## src/rtl/enemy_projectile_engine.sv

```systemverilog
// enemy_projectile_engine: owns NUM_PROJ falling enemy projectiles, spawns them
// every SPAWN_PERIOD step pulses, moves them on pulse_stepCycle and tests them
// against the player box, producing a one-cycle registered playerHit pulse.
// Optional feature macro: PROJ_RANDOM_X_EN (LFSR-driven spawn X). Without it the
// spawn X walks through eight fixed lanes.
module enemy_projectile_engine #(
  parameter int unsigned NUM_PROJ        = 4,
  parameter int unsigned PROJ_W          = 10,
  parameter int unsigned PROJ_H          = 10,
  parameter int unsigned PROJ_STEP       = 8,
  parameter int unsigned SPAWN_PERIOD    = 20,
  parameter int unsigned TOP_Y           = 35,
  parameter int unsigned BOTTOM_BOUNDARY = 515,
  parameter int unsigned LEFT_BOUNDARY   = 144,
  parameter int unsigned RIGHT_BOUNDARY  = 784,
  parameter logic [15:0] LFSR_SEED       = 16'hACE1
) (
  input  logic                   clk_master,
  input  logic                   rst,
  input  logic                   pulse_stepCycle,
  input  logic                   enable,
  input  logic [9:0]             playerX,
  input  logic [8:0]             playerY,
  input  logic [9:0]             playerW,
  input  logic [8:0]             playerH,
  input  logic                   immune,
  output logic                   playerHit,
  output logic [NUM_PROJ*10-1:0] projX,
  output logic [NUM_PROJ*10-1:0] projY,
  output logic [NUM_PROJ-1:0]    projValid,
  output logic [7:0]             hitCount
);

  localparam int unsigned CW    = 10;
  localparam int unsigned MW    = 11;
  localparam int unsigned CNT_W = (SPAWN_PERIOD > 1) ? $clog2(SPAWN_PERIOD) : 1;

  logic [NUM_PROJ-1:0][CW-1:0] x_q, x_d, y_q, y_d;
  logic [NUM_PROJ-1:0]         valid_q, valid_d;
  logic [CNT_W-1:0]            cnt_q, cnt_d;
  logic [1:0]                  holdoff_q, holdoff_d;
  logic                        hit_q, hit_d;
  logic [7:0]                  hit_count_q, hit_count_d;
  logic [CW-1:0]               spawn_x;
  logic [NUM_PROJ-1:0]         overlap, hit_sel, free_sel;
  logic [MW-1:0]               pl_x_end, pl_y_end;
  logic                        do_step;

  assign do_step  = enable && pulse_stepCycle;
  assign pl_x_end = MW'(playerX) + MW'(playerW);
  assign pl_y_end = MW'(playerY) + MW'(playerH);

`ifdef PROJ_RANDOM_X_EN
  logic [15:0] lfsr_q, lfsr_d;
  logic [9:0]  lfsr_c;
  logic [31:0] unused_cfg;

  assign unused_cfg = 32'(RIGHT_BOUNDARY);
  assign lfsr_c     = lfsr_q[9:0];
  assign spawn_x    = CW'(LEFT_BOUNDARY) + ((lfsr_c >= 10'd630) ? (lfsr_c - 10'd512) : lfsr_c);

  // Galois LFSR step (taps 16,14,13,11); free-runs regardless of enable
  always_comb begin
    lfsr_d = {1'b0, lfsr_q[15:1]} ^ (lfsr_q[0] ? 16'hB400 : 16'h0000);
  end

  // LFSR register
  always_ff @(posedge clk_master) begin
    if (rst) lfsr_q <= LFSR_SEED;
    else     lfsr_q <= lfsr_d;
  end
`else
  logic [2:0]  lane_q, lane_d;
  logic [31:0] unused_cfg;

  assign unused_cfg = 32'(RIGHT_BOUNDARY) ^ {16'd0, LFSR_SEED};
  assign spawn_x    = CW'(LEFT_BOUNDARY + 40) + CW'(80) * CW'(lane_q);

  // Lane register, advanced only by a successful spawn
  always_ff @(posedge clk_master) begin
    if (rst) lane_q <= 3'd0;
    else     lane_q <= lane_d;
  end
`endif

  // Per-slot box overlap against the player, 11-bit to avoid wrap
  always_comb begin
    overlap = '0;
    for (int unsigned i = 0; i < NUM_PROJ; i++) begin
      overlap[i] = valid_q[i] &&
                   (MW'(x_q[i]) < pl_x_end) &&
                   (MW'(x_q[i]) + MW'(PROJ_W) > MW'(playerX)) &&
                   (MW'(y_q[i]) < pl_y_end) &&
                   (MW'(y_q[i]) + MW'(PROJ_H) > MW'(playerY));
    end
  end

  // Lowest-index overlapping slot and lowest-index free slot (pre-edge valid)
  always_comb begin
    logic hit_found;
    logic free_found;
    hit_sel    = '0;
    free_sel   = '0;
    hit_found  = 1'b0;
    free_found = 1'b0;
    for (int unsigned i = 0; i < NUM_PROJ; i++) begin
      if (enable && overlap[i] && !hit_found) begin
        hit_sel[i] = 1'b1;
        hit_found  = 1'b1;
      end
      if (!valid_q[i] && !free_found) begin
        free_sel[i] = 1'b1;
        free_found  = 1'b1;
      end
    end
  end

  // Next state: movement, spawn, hit clearing, pulse and holdoff
  always_comb begin
    x_d         = x_q;
    y_d         = y_q;
    valid_d     = valid_q;
    cnt_d       = cnt_q;
    holdoff_d   = holdoff_q;
    hit_d       = 1'b0;
    hit_count_d = hit_count_q;
`ifndef PROJ_RANDOM_X_EN
    lane_d      = lane_q;
`endif
    if (enable) begin
      if (holdoff_q != 2'd0) holdoff_d = holdoff_q - 2'd1;
      if (do_step) begin
        for (int unsigned i = 0; i < NUM_PROJ; i++) begin
          if (valid_q[i] && !hit_sel[i]) begin
            y_d[i] = y_q[i] + CW'(PROJ_STEP);
            if (MW'(y_q[i]) + MW'(PROJ_STEP) + MW'(PROJ_H) >= MW'(BOTTOM_BOUNDARY))
              valid_d[i] = 1'b0;
          end
        end
        if (cnt_q == CNT_W'(SPAWN_PERIOD - 1)) begin
          cnt_d = '0;
          if (|free_sel) begin
            for (int unsigned i = 0; i < NUM_PROJ; i++) begin
              if (free_sel[i]) begin
                x_d[i]     = spawn_x;
                y_d[i]     = CW'(TOP_Y);
                valid_d[i] = 1'b1;
              end
            end
`ifndef PROJ_RANDOM_X_EN
            lane_d = lane_q + 3'd1;
`endif
          end
        end else begin
          cnt_d = cnt_q + CNT_W'(1);
        end
      end
      if (|hit_sel) begin
        valid_d = valid_d & ~hit_sel;
        if (!immune && holdoff_q == 2'd0) begin
          hit_d     = 1'b1;
          holdoff_d = 2'd2;
          if (hit_count_q != 8'hFF) hit_count_d = hit_count_q + 8'd1;
        end
      end
    end
  end

  // State registers
  always_ff @(posedge clk_master) begin
    if (rst) begin
      x_q         <= '0;
      y_q         <= '0;
      valid_q     <= '0;
      cnt_q       <= '0;
      holdoff_q   <= 2'd0;
      hit_q       <= 1'b0;
      hit_count_q <= 8'd0;
    end else begin
      x_q         <= x_d;
      y_q         <= y_d;
      valid_q     <= valid_d;
      cnt_q       <= cnt_d;
      holdoff_q   <= holdoff_d;
      hit_q       <= hit_d;
      hit_count_q <= hit_count_d;
    end
  end

  assign playerHit = hit_q;
  assign projX     = x_q;
  assign projY     = y_q;
  assign projValid = valid_q;
  assign hitCount  = hit_count_q;

endmodule

```

## config.mk

```make
export PLATFORM = asap7
export DESIGN_NAME = enemy_projectile_engine
export DESIGN_NICKNAME = d
export VERILOG_FILES = /design/src/rtl/enemy_projectile_engine.sv
export SDC_FILE = /design/constraint.sdc
export NUM_CORES = 1
export LEC_CHECK = 0
export ABC_CLOCK_PERIOD_IN_PS = 1420
export BUFFER_PORTS_ARGS = -buffer_cell BUFx2_ASAP7_75t_R
export CAP_MARGIN = 15
export CORE_MARGIN = 1
export CORE_UTILIZATION = 45
export CORNER = BC
export DETAILED_ROUTE_END_ITERATION = 6
export PLACE_DENSITY_LB_ADDON = 0.05
export SYNTH_ARGS = -nofsm -noshare
export SYNTH_HDL_FRONTEND = slang
export SYNTH_SLANG_ARGS = --single-unit
```

## constraint.sdc

```tcl
# times in ps, capacitances in fF
create_clock -name clk_master -period 1420 [get_ports clk_master]
set_input_delay 284 -clock clk_master [delete_from_list [all_inputs] [get_ports clk_master]]
set_output_delay 284 -clock clk_master [all_outputs]
set_load 1 [all_outputs]
```

# Word-level counts from Yosys, hierarchy flattened

Index checks and enable logic that the tools add are counted.

Register bits: 103
Bits of input ports: 43
Output and inout bits: 93
Logic and storage cells: 169

Reduce and logical (&&, ||, !) cells: 56
Eq/ne operators: 2
$lt $le $gt $ge: 20
Mux-type cells: 44
Bitwise operators: 5
Add/sub/neg operators: 27
Multiply operators: 1

Operators by type and width:

| cell                                                  | count |
|---|---|
| adder 10 x 4 -> 11 bit, second input constant         | 12 |
| 2-to-1 mux 10 bit                                     | 8 |
| 2-to-1 mux 40 bit                                     | 2 |
| adder 11 x 4 -> 11 bit, second input constant         | 4 |
| >= comparator 11 x 10 -> 1 bit, second input constant | 4 |
| > comparator 11 x 10 -> 1 bit                         | 4 |
| > comparator 11 x 9 -> 1 bit                          | 4 |
| < comparator 10 x 11 -> 1 bit                         | 4 |
| adder 10 x 4 -> 10 bit, second input constant         | 4 |
| < comparator 10 bit                                   | 4 |
| logical AND 1 bit                                     | 32 |
| 2-to-1 mux 1 bit                                      | 25 |
| 2-to-1 mux 4 bit                                      | 5 |
| AND reduction 5 bit                                   | 4 |
| logical NOT 1 bit                                     | 12 |
| adder 10 x 10 -> 11 bit                               | 1 |
| adder 8 x 10 -> 10 bit, first input constant          | 1 |
| adder 9 x 9 -> 10 bit                                 | 1 |
| adder 8 x 1 -> 8 bit, second input constant           | 1 |
| != test 8 bit, second input constant                  | 1 |
| AND reduction 4 bit                                   | 2 |
| OR reduction 4 bit                                    | 2 |
| multiplier 3 x 3 -> 6 bit, first input constant       | 1 |
| 2-to-1 mux 2 bit                                      | 3 |
| other kinds (12)                                      | 14 |

# Logic depth before layout (Yosys ltp)

Gate-level depths: netlist of run 1.

Depth in word-level cells: 27
Gate-level depth with buffers: 19
Mapped depth without buffers: 17

# Worst setup path before layout of run 1

OpenSTA, ideal clock, no wires.

Path kind: input to register
From: input port playerY[1]
To: register y_q (netlist bit projY[25])
Stages: 19
Data arrival time: 664.5 ps
Data required time: 1404.8 ps
Setup slack: 740.3 ps
Cells stage by stage: BUFx2 -> MAJx2 -> INVx1 -> FAx1 -> INVx1 -> FAx1 -> MAJx2 -> MAJx2 -> XNOR2x2 -> BUFx3 -> AO221x1 -> OA22x2 -> AO32x1 -> AO22x1 -> AO33x2 -> OA21x2 -> BUFx4f -> NAND3x1 -> OA211x2

Cells in the longest elaborated chain, start to end: 18
Elaborated cells between the ends (all ways): 29
Classes of those cells: add/sub (1); order compare (6); mux (7); reduce/logical (15)

Ends and longest elaborated chain:

| item                  | line | source |
|---|---|---|
| from (decl)           | 23   | `input logic [8:0] playerY,` |
| adder 9 x 9 -> 10 bit | 51   | `assign pl_y_end = MW'(playerY) + MW'(playerH);` |
| < comparator 10 bit   | 93   | `(MW'(y_q[i]) < pl_y_end) &&` |
| logical AND 1 bit     | 92   | `(MW'(x_q[i]) + MW'(PROJ_W) > MW'(playerX)) &&` |
| logical AND 1 bit     | 93   |  |
| logical AND 1 bit     | 107  | `if (enable && overlap[i] && !hit_found) begin` |
| 2-to-1 mux 1 bit      | 107  |  |
| logical NOT 1 bit     | 107  |  |
| logical AND 1 bit     | 107  |  |
| [... 2 more ...]      | n/a  |  |
| logical AND 1 bit *   | 107  |  |
| 2-to-1 mux 1 bit *    | 107  |  |
| logical NOT 1 bit *   | 134  | `if (valid_q[i] && !hit_sel[i]) begin` |
| logical AND 1 bit *   | 134  |  |
| 2-to-1 mux 10 bit *   | 134  |  |
| 2-to-1 mux 10 bit     | 144  | `if (free_sel[i]) begin` |
| 2-to-1 mux 40 bit     | 142  | `if (\|free_sel) begin` |
| 2-to-1 mux 40 bit *   | 140  | `if (cnt_q == CNT_W'(SPAWN_PERIOD - 1)) begin` |
| to (signal assigned)  | 181  | `y_q <= y_d;` |
| to (decl)             | 38   | `logic [NUM_PROJ-1:0][CW-1:0] x_q, x_d, y_q, y_d;` |

Mark *: on every way between the ends. The rest lies on a longest branch, timed or not.
A chain may end at the register's enable or synchronous reset.

# Final worst setup path of run 1

From: input port playerY[0]
To: register y_q (netlist bit projY[25])

The elaborated chain is that of the path after synthesis.

==> results_dict.tcl, run 1 <==
set metrics [dict create \
    clock_latency_ps 52 \
    utilization_pct 48.49 \
    max_freq_mhz 1402 \
    drv_cap 0 \
    ctsHoldBuffers 0 \
    core_region_area_sq_um 283.8 \
    regToRegSetupSlack_ps 1046 \
    status "complete, no violations" \
    grt_overflow 0 \
    finClkSkew_ps 5.865 \
    clock-root-buffer "BUFx4" \
    internal_power_uw 152.1 \
    finalNonFillerCells 1284 \
    r2r_start "projX[5]$_SDFFE_PP0P_" \
    final_area_sq_um 137.6 \
    synthesis.area_sq_um 130.1 \
    viasPerCell 8.422 \
    die_area_sq_um 361.0 \
    worstHoldPathCells 1 \
    seq_area_frac_synth_pct 18.61 \
    cts_htree_levels 3 \
    p_sw_share_pct 32.13 \
    num_antenna_cells 0 \
    seq_power_share_pct 39.1 \
    ys.flop_type "DFFHQNx1" \
    drt-initial-drc-count 213 \
    clockPowerShare_pct 33.5 \
    nets 1201 \
    cp.arrival_ps 755 \
    fillers 1587 \
    endpoint_kind "flop" \
    synthCells 1111 \
    final_layout_size_suffix_gt1_share_pct 42.07 \
    yosys_warnings 1 \
    setup_violations 0 \
    numCtsBuffers 9 \
    route.m3.wl_um 1663 \
    power_uw 224.2 \
    worst_pin_slew_ps 150.6 \
    die_h_um 19 \
    multi_input_area_sq_um 92.64 \
    r2r-end "projY[36]$_SDFFE_PP0P_" \
    postSynth.asyncResetShare_pct 0 \
    holdPathEnd "projX[15]$_SDFFE_PP0P_" \
    wl_m4_um 294 \
    wirelength_um 3516 \
    rr_worst_depth 11 \
    period_needed_ps 713.1 \
    power_frac_comb_pct 27.4 \
    hold_start "projX[15]$_SDFFE_PP0P_" \
    placed_cell_area_sq_um 135.1 \
    gp_congestion 0.5806 \
    start_kind "primary input" \
    cts_setup_buffers 0 \
    synth_seq_cells 83 \
    area.sequential_sq_um 24.20 \
    cts_buffer_depth 2 \
    criticalPathCategory "in2reg" \
    p_per_area_nw_per_um2 1629 \
    avgSynthCellArea_sq_um 0.1171 \
    clkTransAtPathRegs_ps 21 \
    p_switching_uw 72.05 \
    initial_core_util_pct 45.82 \
    final.period_utilization_pct 50.22 \
    crit_required_ps 1462 \
    grt_pass1_vias 9547 \
    port_buffers 119 \
    setup_tns_ps 0 \
    ys_types 52 \
    dp_hpwl_um 2633 \
    postRouteAntennaNets 0 \
    holdCritPathClass "reg2reg" \
    ioPinCount 136 \
    track_usage_pct 11.44 \
    syn_to_final_growth_pct 5.829 \
    vdd_ir_drop_max_uv 927.8 \
    cts.repair.resized 0 \
    final_max_slew_viol_count 0 \
    vias 10810 \
    place_inst 1268 \
    wl_m2_um 1488 \
    cts_tree "built" \
    rows 62 \
    post_drt_wl_per_cell_um 2.738 \
    grt_max_degree 52 \
    power.leakage_uw 0.09200 \
    path_max_fanout 11 \
    die_w_um 19 \
    grt_pass1_wl_um 5267 \
    finalHoldViolCount 0 \
    drc 0 \
    firstDrtPassIters 5 \
    slew_headroom_pct 52.92 \
    rsz0062_at_grt "false" \
    clock_sinks 83 \
]
[metal layers]
metal / GRT usage [%] / vias up / share of wire (%)
M5: 1.973 / 0 / 2.0
M6: 0 / 0 / 0
M3: 22.83 / 583 / 47
M2: 27.85 / 6042 / 42
M7: 0 / - / 0
M1: - / 4104 / -
M4: 2.783 / 85 / 8.4
[power by group through the flow]
stage               Sequential [uW]  Clock [uW]  Combinational (uW)
floorplan                      91.4           0                54.2
global placement               91.4           0                61.1
detailed placement             91.4           0                61.1
CTS                            87.8        75.6                61.2
global route                   87.8        77.7                63.8
finish                         87.8        75.1                61.4
[sequential cells by signal (all words and copies together), names as in the netlist]
| register | count |
|---|---|
| projValid | 4 |
| playerHit | 1 |
| cnt_q | 5 |
| projX | 28 |
| holdoff_q | 2 |
| hitCount | 8 |
| lane_q | 3 |
| projY | 32 |
[worst max-delay path, cell delays in order]
cell and delay (ps):
BUFx2 18, AND2x2 21, MAJx2 19, INVx1 9
FAx1 18, INVx1 14, FAx1 108, MAJx2 38
AO21x1 16, OA222x2 22, OA22x2 19, AO32x1 27
AO22x1 23, AO33x2 34, OA21x2 32, NAND3x1 22
OA211x2 22
[placed cells by master (no fill, tap or decap), types with 15 or more instances in the layout]
| cell type | count |
|---|---|
| NAND2x1 | 36 |
| AO21x1 | 83 |
| INVx1 | 119 |
| AO32x1 | 16 |
| OA21x2 | 49 |
| OA211x2 | 40 |
| TIELOx1 | 16 |
| DFFHQNx1 | 83 |
| OR2x2 | 43 |
| OR4x1 | 22 |
| AND2x2 | 76 |
| AND4x1 | 22 |
| AO221x1 | 24 |
| XNOR2x2 | 34 |
| OA22x2 | 16 |
| MAJx2 | 20 |
| AOI211x1 | 15 |
| NOR2x1 | 28 |
| AO22x1 | 28 |
| OR3x1 | 55 |
| AND3x1 | 51 |
| BUFx2 | 120 |
| OAI21x1 | 15 |
[cells in the mapped netlist (13+ instances only)]
cell / n / area, sq um
INVx1: 119 / 5.205
BUFx2: 86 / 6.269
AO21x1: 83 / 7.261
DFFHQNx1: 83 / 24.20
AND2x2: 76 / 6.648
OR3x1: 55 / 4.811
AND3x1: 51 / 4.461
OA21x2: 49 / 5.001
OR2x2: 43 / 3.762
OA211x2: 40 / 4.666
NAND2x1: 36 / 3.149
XNOR2x2: 34 / 5.453
AO22x1: 28 / 3.674
NOR2x1: 28 / 2.449
AO221x1: 24 / 3.499
AND4x1: 22 / 2.245
OR4x1: 22 / 2.245
MAJx2: 20 / 2.624
AO32x1: 16 / 1.866
OA22x2: 16 / 2.333
AOI211x1: 15 / 2.624
OAI21x1: 15 / 1.750
OA31x2: 14 / 3.062
XOR2x2: 14 / 2.245
AOI22x1: 13 / 1.895
[kinds of logic after synthesis]
family	count (synthesis)	synth area share, %
adder cells (fa/ha/maj)	23	2.489
other	1	0.03363
buffers and inverters	221	10.12
flip-flops	83	18.61
AND/OR/NAND/NOR	363	25.96
AO/OA/AOI/OAI	370	36.59
XOR/XNOR	50	6.188
[worst max-delay path by stage]
stage,start,end,cells past startpoint
detailed placement,playerY[0],projY[25]$_SDFFE_PP0P_,17
CTS,playerY[0],projY[25]$_SDFFE_PP0P_,17
global route,playerY[0],projY[25]$_SDFFE_PP0P_,17
global placement,playerY[0],projY[25]$_SDFFE_PP0P_,17
finish,playerY[0],projY[25]$_SDFFE_PP0P_,17
floorplan,playerY[1],projY[25]$_SDFFE_PP0P_,19
[cell type report]
cell class / instances / area share (%)
Inverter: 119 / 3.782
Clock inverter: 4 / 0.4661
Multi-Input combinational cell: 806 / 67.31
Sequential cell: 83 / 17.58
Timing Repair Buffer: 120 / 6.367
Clock buffer: 12 / 1.356
Tie cell: 16 / 0.5085
Tap cell: 124 / 2.627
[metrics by stage]
stage | setup slack, ps | hold WS (ps)
floorplan | 740.3 | 41.14
global placement | 655.5 | 44.43
detailed placement | 652.4 | 45.17
CTS | 711.4 | 45.48
global route | 695.8 | 47.81
finish | 706.9 | 46.05
(Power assumes the default switching activity.)
==> inputs of run 2 (changes only) <==
Settings changed: ABC_CLOCK_PERIOD_IN_PS 1420 to 740.
Clock period 1420 ps to 740 ps, I/O delays scaled along.
==> run 2 against run 1 <==
  * Via count increased by 0.57%
  * Combinational power increased by 92%
  * Design area decreased by 0.17%
  * Critical path type unchanged
  * Final cell count unchanged
  * First-iteration DRC count increased by 34%
  * Register-to-register slack got worse by 680 ps
  * Worst hold slack got worse by 0.54 ps
  * Highest routed layer unchanged
  * Core utilization decreased by 0.082 points
  * Setup slack got worse by 540 ps
==> results_dict.tcl, run 2 (same netlist as run 1, synthesis figures left out) <==
set metrics [dict create \
    ctsHoldBuffers 0 \
    vdd_ir_drop_max_uv 819.6 \
    finClkSkew_ps 4.067 \
    cts.repair.resized 0 \
    clkTransAtPathRegs_ps 21 \
    clock_sinks 83 \
    rows 62 \
    setup_violations 0 \
    firstDrtPassIters 4 \
    crit_required_ps 782 \
    final_area_sq_um 137.4 \
    numCtsBuffers 9 \
    clock_latency_ps 51 \
    post_drt_wl_per_cell_um 2.736 \
    cp.arrival_ps 619 \
    final_max_slew_viol_count 0 \
    placed_cell_area_sq_um 135.1 \
    die_area_sq_um 361.0 \
    vias 10880 \
    largest_reg_flops 32 \
    grt_max_degree 46 \
    num_antenna_cells 0 \
    grt_overflow 0 \
    initial_core_util_pct 45.82 \
    criticalPathCategory "in2reg" \
    final.period_utilization_pct 78.04 \
    worst_pin_slew_ps 148.8 \
    final_cell_mix "INVx1 (119), BUFx2 (119), AO21x1 (83), DFFHQNx1 (83), AND2x2 (76)" \
    track_usage_pct 11.44 \
    clock-root-buffer "BUFx4" \
    cts_buffer_depth 2 \
    dp_hpwl_um 2647 \
    die_h_um 19 \
    worstHoldPathCells 1 \
    status "complete, no violations" \
    drc 0 \
    ioPinCount 136 \
    slew_headroom_pct 53.50 \
    start_kind "primary input" \
    power.leakage_uw 0.09149 \
    grt_pass1_wl_um 5265 \
    core_region_area_sq_um 283.8 \
    finalHoldViolCount 0 \
    p_per_area_nw_per_um2 2974 \
    gp_congestion 0.5791 \
    postRouteAntennaNets 0 \
    rr_worst_depth 11 \
    die_w_um 19 \
    grt_pass1_vias 9358 \
    holdCritPathClass "reg2reg" \
    wirelength_um 3513 \
    cts_htree_levels 3 \
    setup_tns_ps 0 \
    cts_tree "built" \
    endpoint_kind "flop" \
    path_max_fanout 11 \
    syn_to_final_growth_pct 5.650 \
    cts_setup_buffers 0 \
    port_buffers 119 \
    drt-initial-drc-count 286 \
    nets 1201 \
    viasPerCell 8.470 \
    drv_cap 0 \
    final_layout_size_suffix_gt1_share_pct 42.07 \
    period_needed_ps 577.5 \
    rsz0062_at_grt "false" \
    max_freq_mhz 1732 \
]
==> run 2: power breakdown <==
part           leakage, uW  switching (uW)  internal (uW)
Combinational       0.0763            65.2           52.2
Clock              0.00148            72.4           50.2
Sequential          0.0137           0.333            168
==> run 2: final cells by class <==
| type | count | area, sq um |
|---|---|---|
| fill | 1671 | 146.4 |
| multi-input combinational | 806 | 92.64 |
| sequential | 83 | 24.20 |
| timing repair buffer | 120 | 8.763 |
| inverter | 119 | 5.205 |
| tap | 124 | 3.616 |
| clock buffer | 12 | 1.385 |
| clock inverter | 4 | 0.8894 |
| tie | 16 | 0.6998 |
==> run 2: final timing paths <==
check / startpoint / endpoint / slack [ps]
max: playerY[0] / projY[25]$_SDFFE_PP0P_ / 163
min: projX[15]$_SDFFE_PP0P_ / projX[15]$_SDFFE_PP0P_ / 46
max reg2reg: projY[13]$_SDFFE_PP0P_ / projY[36]$_SDFFE_PP0P_ / 365
min reg2reg: projX[15]$_SDFFE_PP0P_ / projX[15]$_SDFFE_PP0P_ / 46
==> run 2: critical path, stage by stage <==
cell and delay [ps]:
BUFx2 18, AND2x2 21, MAJx2 19, INVx1 9
FAx1 18, INVx1 14, FAx1 107, MAJx2 38
AO21x1 16, OA222x2 22, OA22x2 19, AO32x1 27
AO22x1 24, AO33x2 35, OA21x2 33, NAND3x1 23
OA211x2 22
==> run 2: layer usage <==
metal	up-vias	part of all wire, %	global-route usage [%]	routed length, um
M6	0	0	0	0
M1	4104	-	-	-
M4	82	7.9	2.578	279
M5	0	2.0	1.973	71
M7	-	0	0	0
M3	617	47	22.48	1657
M2	6073	43	28.44	1505
==> run 2: metrics by stage <==
step                      instances  hold WS [ps]  util [%]  total power [uW]  worst slack (ps)
after detailed placement       1268         44.61     47.61             292.1             107.3
final                          1284         45.51     48.41             408.6             162.5
after global placement         1268         44.31     47.61             292.2             112.0
after floorplan                1126         41.14         -             279.3             196.3
after CTS                      1284         45.01     48.41             408.4             166.6
after global routing           1284         46.83     48.41             418.1             151.0
==> inputs of run 3 (changes only) <==
Settings changed: ABC_CLOCK_PERIOD_IN_PS 740 to 610.
Clock period 740 ps to 610 ps, I/O delays scaled along.
==> run 3 against run 2 <==
  * Combinational power up 21%
  * Clock power up 57%
  * Clock skew up 0.83 ps
  * Non-clock buffer count up 2
  * Core utilization up 0.31 points
  * Sequential power up 21%
  * Design area up 0.64%
  * Register-to-register slack worse by 130 ps
  * Global-route usage about the same
  * Largest cell class unchanged
  * Largest power group unchanged
==> results_dict.tcl, run 3 (same netlist as run 1, synthesis figures left out) <==
set metrics [dict create \
    drc 0 \
    drv_cap 0 \
    post_drt_wl_per_cell_um 2.739 \
    drt-initial-drc-count 354 \
    endpoint_kind "flop" \
    grt_overflow 0 \
    viasPerCell 8.523 \
    vdd_ir_drop_max_uv 1686 \
    grt_pass1_wl_um 5266 \
    clockPowerShare_pct 35.7 \
    crit_slowest_cell "FAx1" \
    final_area_sq_um 138.3 \
    holdCritPathClass "reg2reg" \
    rr_worst_depth 11 \
    r2r_start "projY[13]$_SDFFE_PP0P_" \
    core_region_area_sq_um 283.8 \
    ioPinCount 136 \
    final_layout_size_suffix_gt1_share_pct 42.12 \
    fillers 1567 \
    nets 1203 \
    slew_headroom_pct 51.87 \
    die_w_um 19 \
    cts.repair.resized 0 \
    status "complete, no violations" \
    num_antenna_cells 0 \
    grt_max_degree 25 \
    setup_violations 0 \
    final_cell_mix "INVx1 (119), BUFx2 (119), AO21x1 (83), DFFHQNx1 (83), AND2x2 (76)" \
    postRouteAntennaNets 0 \
    clkTransAtPathRegs_ps 21 \
    clock-root-buffer "BUFx4" \
    cts_setup_buffers 0 \
    power_frac_comb_pct 26.5 \
    firstDrtPassIters 4 \
    wirelength_um 3519 \
    internal_power_uw 372.7 \
    placed_cell_area_sq_um 135.3 \
    setup_tns_ps 0 \
    crit_end "projY[24]$_SDFFE_PP0P_" \
    die_h_um 19 \
    power.leakage_uw 0.09247 \
    port_buffers 119 \
    max_freq_mhz 1797 \
    dp_hpwl_um 2648 \
    period_needed_ps 556.4 \
    die_area_sq_um 361.0 \
    track_usage_pct 11.45 \
    regToRegSetupSlack_ps 235 \
    p_per_area_nw_per_um2 3908 \
    path_max_fanout 11 \
    rows 62 \
    cts_htree_levels 3 \
    finalHoldViolCount 0 \
    final_max_slew_viol_count 0 \
    clock_sinks 83 \
    worst_pin_slew_ps 154.0 \
    final.period_utilization_pct 91.22 \
    rsz0062_at_grt "false" \
    pre_cts_slack_ps 3.228 \
    hold_start "projX[15]$_SDFFE_PP0P_" \
    p_sw_share_pct 31.01 \
    start_kind "primary input" \
    criticalPathCategory "in2reg" \
    numCtsBuffers 9 \
    r2r-end "projY[24]$_SDFFE_PP0P_" \
    ctsHoldBuffers 0 \
    initial_core_util_pct 45.82 \
    worst_slack_ps 53.58 \
    grt_pass1_vias 9380 \
    p_switching_uw 167.5 \
    cp.arrival_ps 595 \
    clock_latency_ps 51 \
    cts_buffer_depth 2 \
    cts_tree "built" \
    gp_congestion 0.5760 \
    finClkSkew_ps 4.895 \
    largest_reg_flops 32 \
    vias 10950 \
    startpoint "playerY[0]" \
    seq_power_share_pct 37.8 \
    max_stage_delay_ps 111 \
    worstPathCellList "BUFx2, AND2x2, MAJx2, INVx1, FAx1, INVx1, FAx1, MAJx2, AO21x1, OA222x2, OA22x2, AO32x1, AO22x1, AO33x2, OA21x2, NAND3x1, AND4x1" \
    syn_to_final_growth_pct 6.323 \
    crit_required_ps 649 \
]
run 3: changes by cell type in the layout (fill, tap and decap cells not counted):
cell | before | now
BUFx12 | 1 | 0
BUFx24 | 0 | 3
BUFx3 | 1 | 3
BUFx4f | 2 | 0
CKINVDCx5p33 | 1 | 2
CKINVDCx6p67 | 1 | 0
INVx6 | 1 | 0
run 3: metrics by stage:
step | hold WS (ps) | util [%] | cells | total power, uW
CTS | 44.60 | 48.72 | 1285 | 540.1
floorplan | 41.14 | - | 1126 | 338.8
finish | 44.37 | 48.72 | 1285 | 540.3
global placement | 44.10 | 47.67 | 1270 | 355.0
global route | 47.28 | 48.72 | 1285 | 551.9
detailed placement | 44.34 | 47.67 | 1270 | 355.1
run 3: worst min path at each step:
stage	end	slack, ps	cells past startpoint
finish	projX[15]$_SDFFE_PP0P_	44	1
global route	projX[15]$_SDFFE_PP0P_	47	1
CTS	projX[15]$_SDFFE_PP0P_	45	1
detailed placement	projX[15]$_SDFFE_PP0P_	44	1
global placement	projX[15]$_SDFFE_PP0P_	44	1
floorplan	projX[15]$_SDFFE_PP0P_	41	1
run 3: per-layer routing:
| layer | wire, um | global-route usage [%] |
|---|---|---|
| M7 | 0 | 0 |
| M6 | 0 | 0 |
| M5 | 84 | 2.187 |
| M4 | 301 | 2.675 |
| M3 | 1637 | 22.08 |
| M2 | 1495 | 28.69 |
run 3: power by group through the flow:
stage | Clock [uW] | Sequential (uW) | Combinational [uW]
6_report | 193 | 204 | 143
3_3_place_gp | 0 | 213 | 142
2_1_floorplan | 0 | 213 | 126
4_1_cts | 193 | 204 | 143
5_1_grt | 199 | 204 | 149
3_5_place_dp | 0 | 213 | 142
run 3: worst max-delay path: cells and delay by family:
kind                     cells  cell delay [ps]
AND/OR/NAND/NOR              3               64
adder cells (fa/ha/maj)      4              187
buffers and inverters        3               41
AO/OA/AOI/OAI                7              173
run 3: layout make-up:
class                   instances  area (sq um)  area share [%]
multi-input cells             806         92.64           67.00
flip-flops and latches         83         24.20           17.50
repair buffers                122         8.938           6.464
inverters                     119         5.205           3.764
well taps                     124         3.616           2.615
clock buffers                  12         2.231           1.613
clock inverters                 3        0.7436          0.5377
tie cells                      16        0.6998          0.5061
